==> src/rtl/fracturable_lut.sv <==
// Purpose: configurable LUT, one full table or two half-size tables, loaded word by word over a shift chain.
// Latency: outputs are combinational from addr, or one cycle through ce-gated flops when the mode selects registering.
// Backpressure: none; every cen=1 word is accepted, gaps between words are allowed, outputs read 0 until a load completes.
module fracturable_lut #(
  parameter  int INPUTS       = 4,
  parameter  int CONFIG_WIDTH = 4,
  localparam int MEM_SIZE     = 2**INPUTS,
  localparam int NWORDS       = MEM_SIZE / CONFIG_WIDTH + 1
) (
  input  logic                    clk,
  input  logic                    rst_n,
  input  logic                    cen,
  input  logic [CONFIG_WIDTH-1:0] config_in,
  input  logic                    ce,
  input  logic [INPUTS-1:0]       addr,
  output logic                    out0,
  output logic                    out1,
  output logic                    config_done
);

  localparam int CHAIN_W = NWORDS * CONFIG_WIDTH;
  localparam int CNT_W   = $clog2(NWORDS + 1);

  typedef enum logic [1:0] {
    IDLE = 2'd0,
    LOAD = 2'd1,
    DONE = 2'd2
  } state_t;

  state_t              state_q, state_d;
  logic [CNT_W-1:0]    cnt_q, cnt_d;
  logic [CHAIN_W-1:0]  chain_q, chain_d;
  logic [2:0]          mode_q, mode_d;
  logic                config_done_q, config_done_d;
  logic                out0_q, out0_d;
  logic                out1_q, out1_d;

  logic [MEM_SIZE-1:0] mem;
  logic                frac;
  logic [INPUTS-1:0]   idx0;
  logic [INPUTS-1:0]   idx1;
  logic                lut0;
  logic                lut1;

  // Config chain: new word enters at the top, so the first word ends up at the bottom after a full load.
  always_comb begin
    chain_d = chain_q;
    if (cen) begin
      chain_d = {config_in, chain_q[CHAIN_W-1:CONFIG_WIDTH]};
    end
  end

  // Load sequencer: counts accepted words; the mode is snapshotted on the completing word so a
  // reload in progress keeps the previous register/fracture selection until it finishes.
  always_comb begin
    state_d = state_q;
    cnt_d   = cnt_q;
    mode_d  = mode_q;
    case (state_q)
      IDLE: begin
        if (cen) begin
          state_d = LOAD;
          cnt_d   = CNT_W'(1);
        end
      end
      LOAD: begin
        if (cen) begin
          if (cnt_q == CNT_W'(NWORDS - 1)) begin
            state_d = DONE;
            cnt_d   = '0;
            mode_d  = config_in[2:0];
          end else begin
            cnt_d = cnt_q + CNT_W'(1);
          end
        end
      end
      DONE: begin
        if (cen) begin
          state_d = LOAD;
          cnt_d   = CNT_W'(1);
        end
      end
      default: begin
        state_d = IDLE;
        cnt_d   = '0;
      end
    endcase
    config_done_d = (state_d == DONE);
  end

  // Table read: fractured mode splits the table into lower/upper halves sharing the low address bits.
  always_comb begin
    mem  = chain_q[MEM_SIZE-1:0];
    frac = mode_q[0];
    idx0 = frac ? {1'b0, addr[INPUTS-2:0]} : addr;
    idx1 = {1'b1, addr[INPUTS-2:0]};
    lut0 = config_done_q & mem[idx0];
    lut1 = config_done_q & frac & mem[idx1];
  end

  // Output flops track the LUT on every ce edge regardless of mode, so a mode switch exposes a defined value.
  always_comb begin
    out0_d = out0_q;
    out1_d = out1_q;
    if (ce) begin
      out0_d = lut0;
      out1_d = lut1;
    end
  end

  // State register with synchronous active-low reset taking priority over cen and ce.
  always_ff @(posedge clk) begin
    if (!rst_n) begin
      state_q       <= IDLE;
      cnt_q         <= '0;
      chain_q       <= '0;
      mode_q        <= '0;
      config_done_q <= 1'b0;
      out0_q        <= 1'b0;
      out1_q        <= 1'b0;
    end else begin
      state_q       <= state_d;
      cnt_q         <= cnt_d;
      chain_q       <= chain_d;
      mode_q        <= mode_d;
      config_done_q <= config_done_d;
      out0_q        <= out0_d;
      out1_q        <= out1_d;
    end
  end

  assign out0        = mode_q[1] ? out0_q : lut0;
  assign out1        = mode_q[2] ? out1_q : lut1;
  assign config_done = config_done_q;

endmodule

==> config.mk <==
export PLATFORM = asap7
export DESIGN_NAME = fracturable_lut
export DESIGN_NICKNAME = d
export VERILOG_FILES = /design/src/rtl/fracturable_lut.sv
export SDC_FILE = /design/constraint.sdc
export NUM_CORES = 1
export LEC_CHECK = 0
export BUFFER_PORTS_ARGS = -buffer_cell BUFx2_ASAP7_75t_R
export CELL_PAD_IN_SITES_DETAIL_PLACEMENT = 1
export CELL_PAD_IN_SITES_GLOBAL_PLACEMENT = 1
export CORE_UTILIZATION = 46
export CORNER = WC
export DETAILED_ROUTE_END_ITERATION = 8
export PLACE_DENSITY = 0.78
export SETUP_SLACK_MARGIN = 40.0
export SLEW_MARGIN = 15
export SYNTH_ARGS = -nofsm -noshare
export SYNTH_HDL_FRONTEND = slang
export SYNTH_SLANG_ARGS = --single-unit
export TNS_END_PERCENT = 20
==> constraint.sdc <==
# times in ps, capacitances in fF
create_clock -name clk -period 380 [get_ports clk]
set_clock_uncertainty 20 [all_clocks]
set_input_delay 38 -clock clk [delete_from_list [all_inputs] [get_ports clk]]
set_output_delay 38 -clock clk [all_outputs]
set_load 5 [all_outputs]
==> asap7_excerpts/config.mk <==
# From asap7/config.mk (excerpt)
# A value set with ?= is a default, which the design's own settings replace.
export DONT_USE_CELLS          = *x1p*_ASAP7* *xp*_ASAP7*
export DONT_USE_CELLS          += SDF* ICG*
export IO_PLACER_H             ?= M4
export IO_PLACER_V             ?= M5
export MIN_ROUTING_LAYER       ?= M2
export MIN_CLK_ROUTING_LAYER   ?= M4
export MAX_ROUTING_LAYER       ?= M7
==> asap7_excerpts/tech.lef <==
# From asap7/lef/asap7_tech_1x_201209.lef (excerpt)
LAYER M1
  TYPE ROUTING ;
  DIRECTION VERTICAL ;
  PITCH 0.036 ;
  WIDTH 0.018 ;
END M1
LAYER M2
  TYPE ROUTING ;
  DIRECTION HORIZONTAL ;
  WIDTH 0.018 ;
  PITCH 0.045 0.036 ;
END M2
LAYER M3
  TYPE ROUTING ;
  DIRECTION VERTICAL ;
  PITCH 0.036 ;
  WIDTH 0.018 ;
END M3
LAYER M4
  TYPE ROUTING ;
  DIRECTION HORIZONTAL ;
  PITCH 0.048 ;
  WIDTH 0.024 ;
END M4
LAYER M5
  TYPE ROUTING ;
  DIRECTION VERTICAL ;
  PITCH 0.048 ;
  WIDTH 0.024 ;
END M5
LAYER M6
  TYPE ROUTING ;
  DIRECTION HORIZONTAL ;
  PITCH 0.064 ;
  WIDTH 0.032 ;
END M6
LAYER M7
  TYPE ROUTING ;
  DIRECTION VERTICAL ;
  PITCH 0.064 ;
  WIDTH 0.032 ;
  TYPE ROUTING ;
  DIRECTION VERTICAL ;
END M7
# From asap7/lef/asap7sc7p5t_28_R_1x_220121a.lef (excerpt)
SITE asap7sc7p5t
  CLASS CORE ;
  SIZE 0.054 BY 0.270 ;
END asap7sc7p5t
==> asap7_excerpts/setRC.tcl <==
# From asap7/setRC.tcl (excerpt)
# Resistance in kohm and capacitance in fF, per um of wire. Final timing uses extracted values instead.
set_layer_rc -layer M2 -resistance 4.62311E-02 -capacitance 1.84542E-01
set_layer_rc -layer M3 -resistance 3.63251E-02 -capacitance 1.53955E-01
set_layer_rc -layer M4 -resistance 2.03083E-02 -capacitance 1.89434E-01
set_layer_rc -layer M5 -resistance 1.93005E-02 -capacitance 1.71593E-01
set_layer_rc -layer M6 -resistance 1.18619E-02 -capacitance 1.76146E-01
set_layer_rc -layer M7 -resistance 1.25311E-02 -capacitance 1.47030E-01
set_wire_rc -signal -resistance 3.23151E-02 -capacitance 1.73323E-01
set_wire_rc -clock -resistance 5.13971E-02 -capacitance 1.44549E-01
==> asap7_excerpts/cells.lib <==
/* An excerpt, not the whole library; the values are those that the flow read. It holds, for a
   selection of cell families, the type with the most instances after synthesis of run 1. It also
   covers part of the worst setup path after layout of run 1. Some of that path's arcs have their
   delay table, with only the index points near the path's slews and loads. Of an arc's conditions,
   only those that set its delay on the path are kept. Further tables are examples, with their first
   few index points only. Units and nominal conditions, the same in each file, are given once.
   Everything else is left out. */
/* asap7/lib/NLDM/asap7sc7p5t_INVBUF_RVT_SS_nldm_220122.lib.gz */
library (asap7sc7p5t_INVBUF_RVT_SS_nldm_211120) {
  delay_model : table_lookup;
  capacitive_load_unit (1,ff);
  leakage_power_unit : "1pW";
  time_unit : "1ps";
  voltage_unit : "1V";
  input_threshold_pct_fall : 50;
  input_threshold_pct_rise : 50;
  nom_temperature : 100;
  nom_voltage : 0.63;
  output_threshold_pct_fall : 50;
  output_threshold_pct_rise : 50;
  slew_lower_threshold_pct_fall : 10;
  slew_lower_threshold_pct_rise : 10;
  slew_upper_threshold_pct_fall : 90;
  slew_upper_threshold_pct_rise : 90;
  operating_conditions (PVT_0P63V_100C) {
    process : 1;
    temperature : 100;
    voltage : 0.63;
  }
  lu_table_template (delay_template_7x7_x1) {
    variable_1 : input_net_transition;
    variable_2 : total_output_net_capacitance;
  }
  cell (BUFx2_ASAP7_75t_R) {
    area : 0.0729;
    leakage_power () {
      value : 1885.9;
    }
    pin (Y) {
      direction : output;
      function : "A";
      max_capacitance : 92.16;
    }
    pin (A) {
      direction : input;
      capacitance : 0.5065;
    }
  }
  cell (BUFx6f_ASAP7_75t_R) {
    area : 0.1458;
    pin (Y) {
      direction : output;
      function : "A";
      max_capacitance : 184.32;
      timing () {
        related_pin : "A";
        timing_sense : positive_unate;
        timing_type : combinational;
        cell_fall (delay_template_7x7_x1) {
          index_1 ("10, 20");
          index_2 ("2.88, 5.76");
          values ( \
            "25.3251, 28.6431", \
            "28.8082, 32.1925" \
          );
        }
      }
    }
    pin (A) {
      direction : input;
      capacitance : 1.11924;
    }
  }
}
/* asap7/lib/NLDM/asap7sc7p5t_OA_RVT_SS_nldm_211120.lib.gz */
library (asap7sc7p5t_OA_RVT_SS_nldm_211120) {
  lu_table_template (delay_template_7x7_x1) {
    variable_1 : input_net_transition;
    variable_2 : total_output_net_capacitance;
  }
  power_lut_template (power_template_7x7_x1) {
    variable_1 : input_transition_time;
    variable_2 : total_output_net_capacitance;
  }
  cell (OA211x2_ASAP7_75t_R) {
    area : 0.11664;
    leakage_power () {
      value : 2244.72;
    }
    pin (Y) {
      direction : output;
      function : "(A1 * B * C) + (A2 * B * C)";
      max_capacitance : 92.16;
      timing () {
        related_pin : "A2";
        timing_sense : positive_unate;
        timing_type : combinational;
        cell_fall (delay_template_7x7_x1) {
          index_1 ("10, 20, 40");
          index_2 ("1.44, 2.88, 5.76");
          values ( \
            "50.0065, 56.1222, 65.7965", \
            "52.4528, 58.554, 68.2722", \
            "58.2497, 64.3504, 74.0541" \
          );
        }
      }
      timing () {
        related_pin : "C";
        timing_sense : positive_unate;
        timing_type : combinational;
        when : "(A1 * A2 * B)";
        cell_fall (delay_template_7x7_x1) {
          index_1 ("10, 20, 40");
          index_2 ("1.44, 2.88, 5.76");
          values ( \
            "56.8892, 63.1709, 73.0247", \
            "60.2558, 66.5479, 76.3532", \
            "67.6786, 73.9354, 83.786" \
          );
        }
      }
      internal_power () {
        related_pin : "C";
        when : "(!A1 * A2 * B)";
        rise_power (power_template_7x7_x1) {
          index_1 ("5, 10, 20");
          index_2 ("1.44, 2.88, 5.76");
          values ( \
            "0.144204, 0.147983, 0.153356", \
            "0.143526, 0.147316, 0.152739", \
            "0.142332, 0.146423, 0.15177" \
          );
        }
      }
    }
    pin (A1) {
      direction : input;
      capacitance : 0.452518;
    }
    pin (A2) {
      direction : input;
      capacitance : 0.481403;
    }
    pin (B) {
      direction : input;
      capacitance : 0.364942;
    }
    pin (C) {
      direction : input;
      capacitance : 0.375156;
    }
  }
  cell (OA21x2_ASAP7_75t_R) {
    area : 0.10206;
    pin (Y) {
      direction : output;
      function : "(A1 * B) + (A2 * B)";
      max_capacitance : 92.16;
      timing () {
        related_pin : "A1";
        timing_sense : positive_unate;
        timing_type : combinational;
        cell_fall (delay_template_7x7_x1) {
          index_1 ("10, 20");
          index_2 ("1.44, 2.88, 5.76");
          values ( \
            "37.5927, 42.8843, 51.5694", \
            "39.8877, 45.1951, 53.8744" \
          );
        }
      }
    }
    pin (A1) {
      direction : input;
      capacitance : 0.513005;
    }
    pin (A2) {
      direction : input;
      capacitance : 0.542924;
    }
    pin (B) {
      direction : input;
      capacitance : 0.531608;
    }
  }
  cell (OA31x2_ASAP7_75t_R) {
    area : 0.2187;
    pin (Y) {
      direction : output;
      function : "(A1 * B1) + (A2 * B1) + (A3 * B1)";
      max_capacitance : 92.16;
      timing () {
        related_pin : "A2";
        timing_sense : positive_unate;
        timing_type : combinational;
        cell_fall (delay_template_7x7_x1) {
          index_1 ("20, 40");
          index_2 ("1.44, 2.88, 5.76");
          values ( \
            "39.9509, 45.3691, 54.1777", \
            "44.241, 49.5904, 58.3991" \
          );
        }
      }
    }
    pin (A1) {
      direction : input;
      capacitance : 0.82115;
    }
    pin (A2) {
      direction : input;
      capacitance : 0.825409;
    }
    pin (A3) {
      direction : input;
      capacitance : 1.00409;
    }
    pin (B1) {
      direction : input;
      capacitance : 0.466158;
    }
  }
}
/* asap7/lib/NLDM/asap7sc7p5t_SEQ_RVT_SS_nldm_220123.lib */
library (asap7sc7p5t_SEQ_RVT_SS_nldm_220123) {
  lu_table_template (delay_template_7x7) {
    variable_1 : input_net_transition;
    variable_2 : total_output_net_capacitance;
  }
  cell (DFFHQNx1_ASAP7_75t_R) {
    area : 0.2916;
    pin (QN) {
      direction : output;
      function : "IQN";
      max_capacitance : 46.08;
      timing () {
        related_pin : "CLK";
        timing_sense : non_unate;
        timing_type : rising_edge;
        cell_rise (delay_template_7x7) {
          index_1 ("40, 80");
          index_2 ("1.44, 2.88, 5.76");
          values ( \
            "88.81, 101.323, 122.435", \
            "99.1698, 111.686, 132.8" \
          );
        }
      }
    }
    pin (CLK) {
      direction : input;
      capacitance : 0.446638;
    }
    pin (D) {
      direction : input;
      capacitance : 0.524726;
    }
    ff (IQN,IQNN) {
      clocked_on : "CLK";
      next_state : "!D";
    }
  }
}
/* asap7/lib/NLDM/asap7sc7p5t_SIMPLE_RVT_SS_nldm_211120.lib.gz */
library (asap7sc7p5t_SIMPLE_RVT_SS_nldm_211120) {
  lu_table_template (delay_template_7x7_x1) {
    variable_1 : input_net_transition;
    variable_2 : total_output_net_capacitance;
  }
  power_lut_template (power_template_7x7_x1) {
    variable_1 : input_transition_time;
    variable_2 : total_output_net_capacitance;
  }
  cell (NAND2x1_ASAP7_75t_R) {
    area : 0.08748;
    leakage_power () {
      value : 1019.9;
    }
    pin (Y) {
      direction : output;
      function : "(!A) + (!B)";
      max_capacitance : 46.08;
      timing () {
        related_pin : "B";
        timing_sense : negative_unate;
        timing_type : combinational;
        cell_fall (delay_template_7x7_x1) {
          index_1 ("20, 40, 80");
          index_2 ("0.72, 1.44, 2.88");
          values ( \
            "13.6523, 17.3212, 23.6727", \
            "17.6222, 22.6604, 30.5918", \
            "22.5577, 29.4689, 40.4363" \
          );
        }
      }
      internal_power () {
        related_pin : "B";
        rise_power (power_template_7x7_x1) {
          index_1 ("5, 10");
          index_2 ("0.72, 1.44, 2.88");
          values ( \
            "0.154834, 0.159677, 0.1632", \
            "0.148475, 0.154539, 0.158739" \
          );
        }
      }
    }
    pin (A) {
      direction : input;
      capacitance : 0.924899;
    }
    pin (B) {
      direction : input;
      capacitance : 0.924444;
    }
  }
}
# The excerpt's cells in the synthesized netlist of run 1
# cell count area_um2
set synth_cell_usage {}
lappend synth_cell_usage {NAND2x1 35 3.062}
lappend synth_cell_usage {OA211x2 34 3.966}
lappend synth_cell_usage {BUFx2 33 2.406}
lappend synth_cell_usage {DFFHQNx1 30 8.748}
lappend synth_cell_usage {OA21x2 7 0.714}
lappend synth_cell_usage {OA31x2 2 0.437}
lappend synth_cell_usage {BUFx6f 2 0.292}
lappend synth_cell_usage {{other types (14)} 51 3.776}
lappend synth_cell_usage {total 194 23.401}

# Cell delays on the worst setup path of the routed design of run 1
# Loads are pin plus wire capacitance. Wire resistance can move a delay away from a plain table lookup.
dict set report layout_path_start {
  path_kind {register to output}
  launch_clock_arrival_ps 74.8
}
# cell arc edges input_wire_delay_ps input_transition_ps load_fF cell_delay_ps out_arrival_ps
set layout_arcs {}
lappend layout_arcs {DFFHQNx1 {CLK -> QN} {rise -> rise} 0.0 46.8 1.71 92.8 167.7}
lappend layout_arcs {NAND2x1 {B -> Y} {rise -> fall} 0.1 42.8 0.90 19.2 187.0}
lappend layout_arcs {OA211x2 {C -> Y} {fall -> fall} 0.1 20.7 0.58 56.7 243.9}
lappend layout_arcs {OA21x2 {A1 -> Y} {fall -> fall} 0.0 19.9 0.60 36.8 280.7}
lappend layout_arcs {OA211x2 {A2 -> Y} {fall -> fall} 0.0 13.5 1.50 51.1 331.8}
lappend layout_arcs {OA31x2 {A2 -> Y} {fall -> fall} 0.1 24.4 1.27 40.2 372.1}
lappend layout_arcs {BUFx6f {A -> Y} {fall -> fall} 0.1 19.3 5.17 31.0 403.3}
dict set report layout_capture {
  arrival_time_ps 403.7
  t_required_ps 322.0
  slack_ps -81.7
}

==> flow_metrics.tcl, run 1 <==
set metrics [dict create \
    report.power.total_mw 0.176 \
    path_clk_slew_ps 49 \
    cpMaxStageDelayCell "DFFHQNx1" \
    synth_top_cell_area_share 0.374 \
    crit_buf_inv 1 \
    timing.rr.start "chain_q[3]$_SDFFE_PN0P_" \
    hold_viol 0 \
    synth_nets 206 \
    initial_core_util 0.471 \
    reg2reg_slack_ps 37 \
    setup_tns_ps -161 \
    detail_route.first_pass.iterations 2 \
    clock_sinks 30 \
    violations "negative setup slack" \
    relSlewSlack 0.573 \
    drv_slew 0 \
    cp_data_required_time_ps 322 \
    viasPerCell 6.15 \
    drive_gt1_frac 0.495 \
    cp_top_family "compound AO/OA/AOI/OAI gates" \
    area_delta_synth_final_pct 13.2 \
    nNetsFinal 217 \
    synth_cell_types 21 \
    place_ws_ps -21.7 \
    fp.dieW_um 9.13 \
    setup_slack_ps -81.7 \
    drc 0 \
    crit_top_cell "OA211x2" \
    grt_max_degree 29 \
    dpl.hpwl_um 305 \
    rsz0062_at_grt "true" \
    clockBufferDepth 2 \
    min-delay-start "config_in[3]" \
    fillers 365 \
    drt_iter0_drc 56 \
    min_path_type "input pin to flip-flop" \
    grt_pass1_vias 1595 \
    synth_top_cell_by_area "DFFHQNx1" \
    synth_commonest_cells "NAND2x1, OA211x2, BUFx2" \
    worstPathMaxFanout 2 \
    grt-ovfl-total 0 \
    layoutNonFillerInstCount 258 \
    slowest_delay_ps 93 \
    diodes 0 \
    post-synth-top-count-cell "NAND2x1" \
    worstSkewPairLatency_ps 76 \
    finalCritPeriodShare 1.22 \
    path_class "flip-flop to primary output" \
    die-area_um2 83.4 \
    path_cells "NAND2x1 -> OA211x2 -> OA21x2 -> OA211x2 -> OA31x2 -> BUFx6f" \
    ys_top_cells_by_area "DFFHQNx1, OA211x2, NAND2x1" \
    via_count 1587 \
    p_per_area_nw_per_um2 6650 \
    synth-seq-cells 30 \
    synthCells 194 \
    cts_buffers 5 \
    root_buffer "BUFx2" \
    worstSetupEndpointType "primary output" \
    cp-start-kind "flip-flop" \
    async_reset_ff_frac 0 \
    fp.dieH_um 9.13 \
    coreArea_um2 49.7 \
    gp_congestion 0.534 \
    wl_per_cell_um 1.61 \
    h-tree-depth 2 \
    dpl.cell_count 241 \
    period_needed_ps 462 \
    status "finished with violations" \
    antenna_left 0 \
    synth.avg_cell_area_um2 0.121 \
    ys_warn_count 1 \
    fmax_mhz 2170 \
    row_count 26 \
    synthFlopType "DFFHQNx1" \
    wirelength_um 416 \
    worstHoldPathCells 3 \
    syn_area_um2 23.4 \
    pin_count 15 \
    cap_violations 0 \
    rr_endpoint "out0_q$_SDFFE_PN0P_" \
    min_to "chain_q[19]$_SDFFE_PN0P_" \
    reg2reg_depth 6 \
    ir_drop_uv 1410 \
    io_buffers 14 \
    grt_usage 0.0629 \
    grt_pass1_wl_um 687 \
    worst_pin_slew_ps 137 \
    leakage_nw 311 \
    cts_tree "done" \
    setup_violations 2 \
    yosysSeqAreaShare 0.374 \
    arrival_ps 404 \
]
==> area by class of cell <==
| type | count | area, um2 | area share |
|---|---|---|---|
| Multi-Input combinational cell | 104 | 10.9 | 0.413 |
| Sequential cell | 30 | 8.75 | 0.330 |
| Timing Repair Buffer | 40 | 3.08 | 0.116 |
| Tap cell | 52 | 1.52 | 0.0572 |
| Clock buffer | 8 | 1.12 | 0.0424 |
| Inverter | 24 | 1.08 | 0.0407 |
==> tightest hold or removal path, cell delays in order <==
cell and delay (ps):
BUFx2 23, BUFx2 26, OA211x2 46
==> worst max path at each step <==
stage | cells past startpoint | end | slack, ps | startpoint
final | 6 | out0 | -82 | chain_q[3]$_SDFFE_PN0P_
after global routing | 6 | out1 | -95 | chain_q[15]$_SDFFE_PN0P_
after CTS | 6 | out1 | -81 | chain_q[15]$_SDFFE_PN0P_
after detailed placement | 7 | out1 | -22 | addr[0]
after global placement | 7 | out1 | -19 | addr[0]
after floorplan | 5 | out1 | 27 | chain_q[10]$_SDFFE_PN0P_
==> metrics by stage <==
step                       util  hold WS, ps  area [um2]
after floorplan               -         57.0        23.4
after global placement    0.492         68.4        24.4
after detailed placement  0.492         67.9        24.4
after CTS                 0.532         2.12        26.4
after global routing      0.533         2.18        26.5
final                     0.533         9.56        26.5
==> kinds of logic after synthesis <==
kind of cell	after synthesis	share of synthesized area
buf+inv	60	0.165
xor+xnor	1	0.00685
compound gates	54	0.267
simple gates	49	0.187
flops	30	0.374
==> registers in the layout, indices dropped and copies added, names as in the netlist <==
| register | flops |
|---|---|
| chain_q | 20 |
| state_q | 2 |
| out0_q | 1 |
| out1_q | 1 |
| cnt_q | 3 |
| mode_q | 3 |
==> where the power goes <==
group          internal [mW]  leakage [nW]  switching (mW)
registers             0.0772          82.3         0.00293
logic                 0.0134           208          0.0116
clock network         0.0434          20.7          0.0272
total                  0.134           311          0.0417
==> layer usage <==
layer	wire length [um]	track usage	part of all wire
M2	159	0.125	0.38
M3	219	0.133	0.53
M4	26	0.0249	0.063
M5	12	0.0225	0.029
M6	0	0	0
M7	0	0	0
==> cell usage in the layout, fill, tap and decap left out <==
master / count
INVx2: 2
XOR2x2: 1
AND2x2: 5
NAND2x1: 35
BUFx4f: 1
OR3x1: 2
BUFx3: 1
INVx1: 22
DFFHQNx1: 30
NAND3x2: 1
OA31x2: 2
BUFx6f: 2
AO21x2: 1
AOI21x1: 2
BUFx2: 42
BUFx10: 1
AOI211x1: 1
NOR2x1: 4
AND4x1: 1
OA211x2: 34
BUFx24: 1
AND3x2: 1
OA21x2: 7
OAI21x1: 1
AO21x1: 6
==> timing repair <==
| item | 4_1_cts | 5_1_grt |
|---|---|---|
| hold buffers | 6 | 1 |
| resized for setup | 7 | 1 |
| endpoints found under the hold margin | 9 | 1 |
| cloned | 0 | 0 |
| pin swaps | 5 | 5 |
| setup endpoints to repair | 6 | 6 |
| setup buffers | 2 | 0 |
No activity file was read; power rests on OpenSTA's default activity.
==> run 2: changes to the inputs <==
--- a/config.mk
+++ b/config.mk
@@ -5,13 +5,14 @@
 export SDC_FILE = /design/constraint.sdc
 export NUM_CORES = 1
 export LEC_CHECK = 0
+export ABC_AREA = 1
 export BUFFER_PORTS_ARGS = -buffer_cell BUFx2_ASAP7_75t_R
 export CELL_PAD_IN_SITES_DETAIL_PLACEMENT = 1
 export CELL_PAD_IN_SITES_GLOBAL_PLACEMENT = 1
-export CORE_UTILIZATION = 46
+export CORE_UTILIZATION = 47
 export CORNER = WC
 export DETAILED_ROUTE_END_ITERATION = 8
-export PLACE_DENSITY = 0.78
+export PLACE_DENSITY = 0.79
 export SETUP_SLACK_MARGIN = 40.0
 export SLEW_MARGIN = 15
 export SYNTH_ARGS = -nofsm -noshare
==> run 2 against run 1 <==
The run still ends with negative setup slack unresolved. Global-route usage rose by 1.1 points. Die area fell by 4.0%. First-iteration DRC count fell by 66%. Clock power fell by 30%. Sequential power fell by 0.6%. Critical path type unchanged. Highest routed layer unchanged. Largest cell class unchanged. Flip-flop and latch count did not move. Cell count rose by 3.1%. Critical path depth rose by 2. Combinational power rose by 12%. Worst hold slack got worse by 0.89 ps. Area after synthesis fell by 3.1%.
==> flow_metrics.tcl, run 2 <==
set metrics [dict create \
    status "finished with violations" \
    violations "negative setup slack" \
    placed_area_um2 24.4 \
    grt_usage 0.0737 \
    viasPerCell 5.97 \
    fp.dieH_um 8.95 \
    ys_warn_count 1 \
    synthFlopType "DFFHQNx1" \
    antenna_left 0 \
    clockBufferDepth 2 \
    largest_reg_flops 20 \
    mostFrequentLayoutCell "BUFx2" \
    rr_endpoint "mode_q[1]$_SDFFE_PN0P_" \
    synth_top_cell_by_area "DFFHQNx1" \
    endpoint "out0" \
    drc 0 \
    hold_viol 0 \
    p_per_area_nw_per_um2 5860 \
    cpMaxStageDelayCell "DFFHQNx1" \
    dpl.hpwl_um 305 \
    grt_pass1_vias 1624 \
    h-tree-depth 2 \
    root_buffer "BUFx2" \
    die-area_um2 80.0 \
    worstSetupEndpointType "primary output" \
    arrival_ps 359 \
    fmax_mhz 2400 \
    via_count 1588 \
    crit_top_cell "AOI21x1" \
    relSlewSlack 0.463 \
    nNetsFinal 227 \
    coreArea_um2 46.7 \
    ir_drop_uv 1500 \
    synth_top_cell_area_share 0.386 \
    fin_util 0.576 \
    diodes 0 \
    grt_max_degree 16 \
    area_delta_synth_final_pct 18.5 \
    synth-seq-cells 30 \
    synth_cell_types 25 \
    layoutNonFillerInstCount 266 \
    startpoint "chain_q[15]$_SDFFE_PN0P_" \
    multi_input_area_um2 11.3 \
    cp-start-kind "flip-flop" \
    synth_nets 190 \
    worstPathMaxFanout 2 \
    slowest_delay_ps 93 \
    drt_iter0_drc 19 \
    largestRegisters "chain_q (20), cnt_q (3), mode_q (3)" \
    wl_per_cell_um 1.61 \
    worst_pin_slew_ps 172 \
    pin_count 15 \
    period_needed_ps 417 \
    reg2reg_depth 5 \
    gp_congestion 0.499 \
    row_count 25 \
    path_clk_slew_ps 45 \
    worstSkewPairLatency_ps 75 \
    fp.dieW_um 8.95 \
    rsz0062_at_grt "true" \
    syn_area_um2 22.7 \
    synth_commonest_cells "DFFHQNx1, OA21x2, INVx1" \
    final_cell_mix "BUFx2, DFFHQNx1, OA21x2" \
    ys_top_cells_by_area "DFFHQNx1, OA21x2, AOI21x1" \
    io_buffers 14 \
    path_cells "INVx2 -> NAND2x1 -> AOI21x1 -> OAI21x1 -> AOI21x1 -> OAI21x1 -> AOI21x1 -> BUFx3" \
    cts_tree "done" \
    dpl.cell_count 237 \
    hold_slack_ps 8.67 \
    async_reset_ff_frac 0 \
    wirelength_um 429 \
    setup_slack_ps -36.6 \
    timing.rr.start "cnt_q[0]$_SDFFE_PN0P_" \
    post-synth-top-count-cell "DFFHQNx1" \
    max_flop_register "chain_q" \
    cp_top_family "compound AO/OA/AOI/OAI gates" \
    leakage_nw 326 \
    cp_data_required_time_ps 322 \
    setup_violations 2 \
    path_depth 8 \
    synth.avg_cell_area_um2 0.127 \
    synthCells 178 \
    reg2reg_slack_ps 43 \
    area.sequential_um2 8.75 \
    stdcell_area_um2 26.9 \
    drive_gt1_frac 0.463 \
    cap_violations 0 \
    detail_route.first_pass.iterations 3 \
    crit_buf_inv 2 \
    initial_core_util 0.486 \
    fillers 350 \
    finalCritPeriodShare 1.10 \
    grt-ovfl-total 0 \
    drv_slew 0 \
    yosysSeqAreaShare 0.386 \
    clock_sinks 30 \
    cts_buffers 5 \
    path_class "flip-flop to primary output" \
    grt_pass1_wl_um 724 \
    min_path_type "input pin to flip-flop" \
]
-- run 2: changes by cell type after synthesis, sizes merged, moves of 8 or more --
| cell | change |
|---|---|
| BUF | -27 |
| NAND2 | -24 |
| OA21 | +20 |
| AOI21 | +20 |
| OA211 | -32 |
| AO21 | +9 |
| OAI21 | +8 |
-- run 2: power breakdown --
part           switching (mW)  internal [mW]
logic                  0.0144         0.0136
clock network          0.0248         0.0247
registers             0.00248         0.0772
-- run 2: cell type report --
class | instances | share of cell area
Multi-Input combinational cell | 109 | 0.421
Sequential cell | 30 | 0.325
Timing Repair Buffer | 39 | 0.107
Inverter | 30 | 0.0640
Tap cell | 50 | 0.0542
Clock buffer | 8 | 0.0282
-- run 2: timing repair --
| action | 4_1_cts | 5_1_grt |
|---|---|---|
| setup buffers | 4 | 6 |
| resized for setup | 6 | 5 |
| hold buffers | 9 | 2 |
| hold endpoints to repair | 9 | 4 |
| pin swaps | 7 | 4 |
| endpoints found under the setup margin | 3 | 4 |
-- run 2: kinds of logic (layout without fill, tap and decap cells) --
logic type | count (synthesis) | after routing | synth area share
XOR/XNOR | 1 | 1 | 0.00707
AND/OR/NAND/NOR | 31 | 31 | 0.130
AO/OA/AOI/OAI | 77 | 77 | 0.361
buffers and inverters | 39 | 77 | 0.116
flip-flops | 30 | 30 | 0.386
-- run 2: how the worst min path moves through the flow --
stage / startpoint / endpoint / cells past startpoint
finish: cen / state_q[0]$_SDFF_PN0_ / 3
global route: cen / state_q[0]$_SDFF_PN0_ / 3
CTS: config_in[1] / mode_q[1]$_SDFFE_PN0P_ / 3
detailed placement: ce / out1_q$_SDFFE_PN0P_ / 2
global placement: ce / out1_q$_SDFFE_PN0P_ / 2
floorplan: ce / out0_q$_SDFFE_PN0P_ / 1
-- run 2: stage by stage --
step           setup WS (ps)  total power [mW]  TNS [ps]
2_1_floorplan           65.2             0.104         0
3_3_place_gp            28.0             0.107         0
3_5_place_dp            21.7             0.108         0
4_1_cts                -47.1             0.157     -91.9
5_1_grt                -60.6             0.163      -117
6_report               -36.6             0.158     -72.1
-- run 2: routing by layer --
metal / GRT usage / routed length (um) / up-vias
M7: 0 / 0 / -
M4: 0.0278 / 23 / 12
M5: 0.0247 / 12 / 0
M6: 0 / 0 / 0
M1: - / - / 653
M3: 0.148 / 223 / 45
M2: 0.157 / 170 / 878
-- run 2: worst min-delay path: cells and delay by family --
family	cells	cell delay (ps)
buffers and inverters	1	40
AO/OA/AOI/OAI	2	52
==> run 3: changes to the inputs <==
--- a/config.mk
+++ b/config.mk
@@ -5,15 +5,16 @@
 export SDC_FILE = /design/constraint.sdc
 export NUM_CORES = 1
 export LEC_CHECK = 0
-export ABC_AREA = 1
+export ABC_AREA = 0
 export BUFFER_PORTS_ARGS = -buffer_cell BUFx2_ASAP7_75t_R
 export CELL_PAD_IN_SITES_DETAIL_PLACEMENT = 1
 export CELL_PAD_IN_SITES_GLOBAL_PLACEMENT = 1
-export CORE_UTILIZATION = 47
+export CORE_UTILIZATION = 46
 export CORNER = WC
 export DETAILED_ROUTE_END_ITERATION = 8
-export PLACE_DENSITY = 0.79
+export PLACE_DENSITY = 0.78
 export SETUP_SLACK_MARGIN = 40.0
+export SKIP_CTS_REPAIR_TIMING = 1
 export SLEW_MARGIN = 15
 export SYNTH_ARGS = -nofsm -noshare
 export SYNTH_HDL_FRONTEND = slang
==> run 3 against run 2 <==
The flow still finishes with violations (negative setup slack). Die area up 4.2%. Count of clock-buffer cells in the layout stayed put. Via count is 0.25% lower. First-iteration DRC count grew 58%. Power is 12% higher. Register-to-register slack worse by 5 ps. Global-route usage fell by 1.2 points. Sequential power up 0.6%. Worst hold slack better by 1.1 ps. Largest cell class unchanged.
==> flow_metrics.tcl, run 3 (synthesis gave the netlist of run 1 again) <==
set metrics [dict create \
    antenna_left 0 \
    worst_pin_slew_ps 138 \
    timing.rr.start "chain_q[3]$_SDFFE_PN0P_" \
    clock_sinks 30 \
    die-area_um2 83.4 \
    wirelength_um 420 \
    m2_length_um 160 \
    relSlewSlack 0.568 \
    io_buffers 14 \
    row_count 26 \
    layoutNonFillerInstCount 261 \
    path_class "flip-flop to primary output" \
    coreArea_um2 49.7 \
    drt_iter0_drc 30 \
    fp.dieW_um 9.13 \
    worstSkewPairLatency_ps 76 \
    area_delta_synth_final_pct 14.1 \
    setup_slack_ps -80.8 \
    p_per_area_nw_per_um2 6600 \
    drive_gt1_frac 0.502 \
    rsz0062_at_grt "true" \
    slowest_delay_ps 92 \
    initial_core_util 0.471 \
    h-tree-depth 2 \
    placed_area_um2 24.4 \
    dr_wl_m4_um 26 \
    status "finished with violations" \
    ir_drop_uv 1410 \
    hold_viol 0 \
    wl_per_cell_um 1.61 \
    nNetsFinal 220 \
    cp-start-kind "flip-flop" \
    crit_top_cell "OA211x2" \
    rr_endpoint "out0_q$_SDFFE_PN0P_" \
    final_cell_mix "BUFx2, NAND2x1, OA211x2" \
    largestRegisters "chain_q (20), cnt_q (3), mode_q (3)" \
    path_cells "NAND2x1 -> OA211x2 -> OA21x2 -> OA211x2 -> OA31x2 -> BUFx6f" \
    worstPathMaxFanout 2 \
    cts_tree "done" \
    hold_slack_ps 9.76 \
    cp_data_required_time_ps 322 \
    leakage_nw 314 \
    gp_congestion 0.534 \
    area.sequential_um2 8.75 \
    report.power.total_mw 0.176 \
    drv_slew 0 \
    viasPerCell 6.07 \
    fillers 363 \
    startpoint "chain_q[3]$_SDFFE_PN0P_" \
    via_count 1584 \
    dpl.cell_count 241 \
    reg2reg_slack_ps 38 \
    wl_m3_um 223 \
    dpl.hpwl_um 305 \
    worstSetupEndpointType "primary output" \
    root_buffer "BUFx2" \
    clockBufferDepth 2 \
    cts_buffers 5 \
    finalCritPeriodShare 1.21 \
    fmax_mhz 2170 \
    largest_reg_flops 20 \
    grt_pass1_wl_um 666 \
    pin_count 15 \
    mostFrequentLayoutCell "BUFx2" \
    multi_input_area_um2 10.9 \
    grt_pass1_vias 1547 \
    path_clk_slew_ps 49 \
    arrival_ps 403 \
    grt_max_degree 29 \
    max_flop_register "chain_q" \
    cpMaxStageDelayCell "DFFHQNx1" \
    cap_violations 0 \
    period_needed_ps 461 \
    fp.dieH_um 9.13 \
    drc 0 \
    setup_violations 2 \
    violations "negative setup slack" \
    grt-ovfl-total 0 \
    reg2reg_depth 6 \
    endpoint "out0" \
    grt_usage 0.0615 \
    detail_route.first_pass.iterations 4 \
    stdcell_area_um2 26.7 \
    place_ws_ps -21.7 \
    diodes 0 \
    min_path_type "input pin to flip-flop" \
]
run 3: changes by cell type in the layout (fill, tap and decap cells not counted), sizes merged, moves of 6 or more:
| cell | before | now |
|---|---|---|
| AO21 | 16 | 7 |
| NAND2 | 11 | 35 |
| AOI21 | 22 | 2 |
| OA211 | 2 | 34 |
| OAI21 | 9 | 1 |
| INV | 30 | 24 |
| OA21 | 27 | 7 |
run 3: final cells by class:
cell class / instances / share of cell area
Multi-Input combinational cell: 104 / 0.410
Sequential cell: 30 / 0.328
Timing Repair Buffer: 43 / 0.123
Tap cell: 52 / 0.0568
Clock buffer: 8 / 0.0420
Inverter: 24 / 0.0404
run 3: worst min path at each step:
| stage | from | endpoint | slack (ps) | cells past startpoint |
|---|---|---|---|---|
| 6_report | config_in[3] | chain_q[19]$_SDFFE_PN0P_ | 10 | 3 |
| 3_5_place_dp | rst_n | state_q[1]$_SDFF_PN0_ | 68 | 3 |
| 5_1_grt | config_in[3] | chain_q[19]$_SDFFE_PN0P_ | 2 | 3 |
| 3_3_place_gp | rst_n | state_q[1]$_SDFF_PN0_ | 68 | 3 |
| 2_1_floorplan | ce | out0_q$_SDFFE_PN0P_ | 57 | 2 |
| 4_1_cts | rst_n | state_q[1]$_SDFF_PN0_ | -24 | 3 |
run 3: per-layer routing:
| layer | up-vias | GRT usage | part of all wire |
|---|---|---|---|
| M7 | - | 0 | 0 |
| M6 | 0 | 0 | 0 |
| M5 | 0 | 0.0215 | 0.024 |
| M4 | 14 | 0.0259 | 0.062 |
| M3 | 47 | 0.128 | 0.53 |
| M2 | 878 | 0.123 | 0.38 |
| M1 | 645 | - | - |
run 3: critical path: cells and delay by family, from the launching register on:
family                 cells  cell delay (ps)
flip-flops                 1               92
AND/OR/NAND/NOR            1               19
AO/OA/AOI/OAI              4              185
buffers and inverters      1               31
run 3: through the flow:
stage,util,TNS (ps)
5_1_grt,0.538,-189
6_report,0.538,-161
4_1_cts,0.514,-186
2_1_floorplan,-,0
3_5_place_dp,0.492,-42.6
3_3_place_gp,0.492,-36.7
run 3: where the power goes:
part	leakage [nW]	switching, mW	internal (mW)
Sequential	82.3	0.00292	0.0772
Combinational	211	0.0117	0.0138
Clock	20.7	0.0270	0.0434
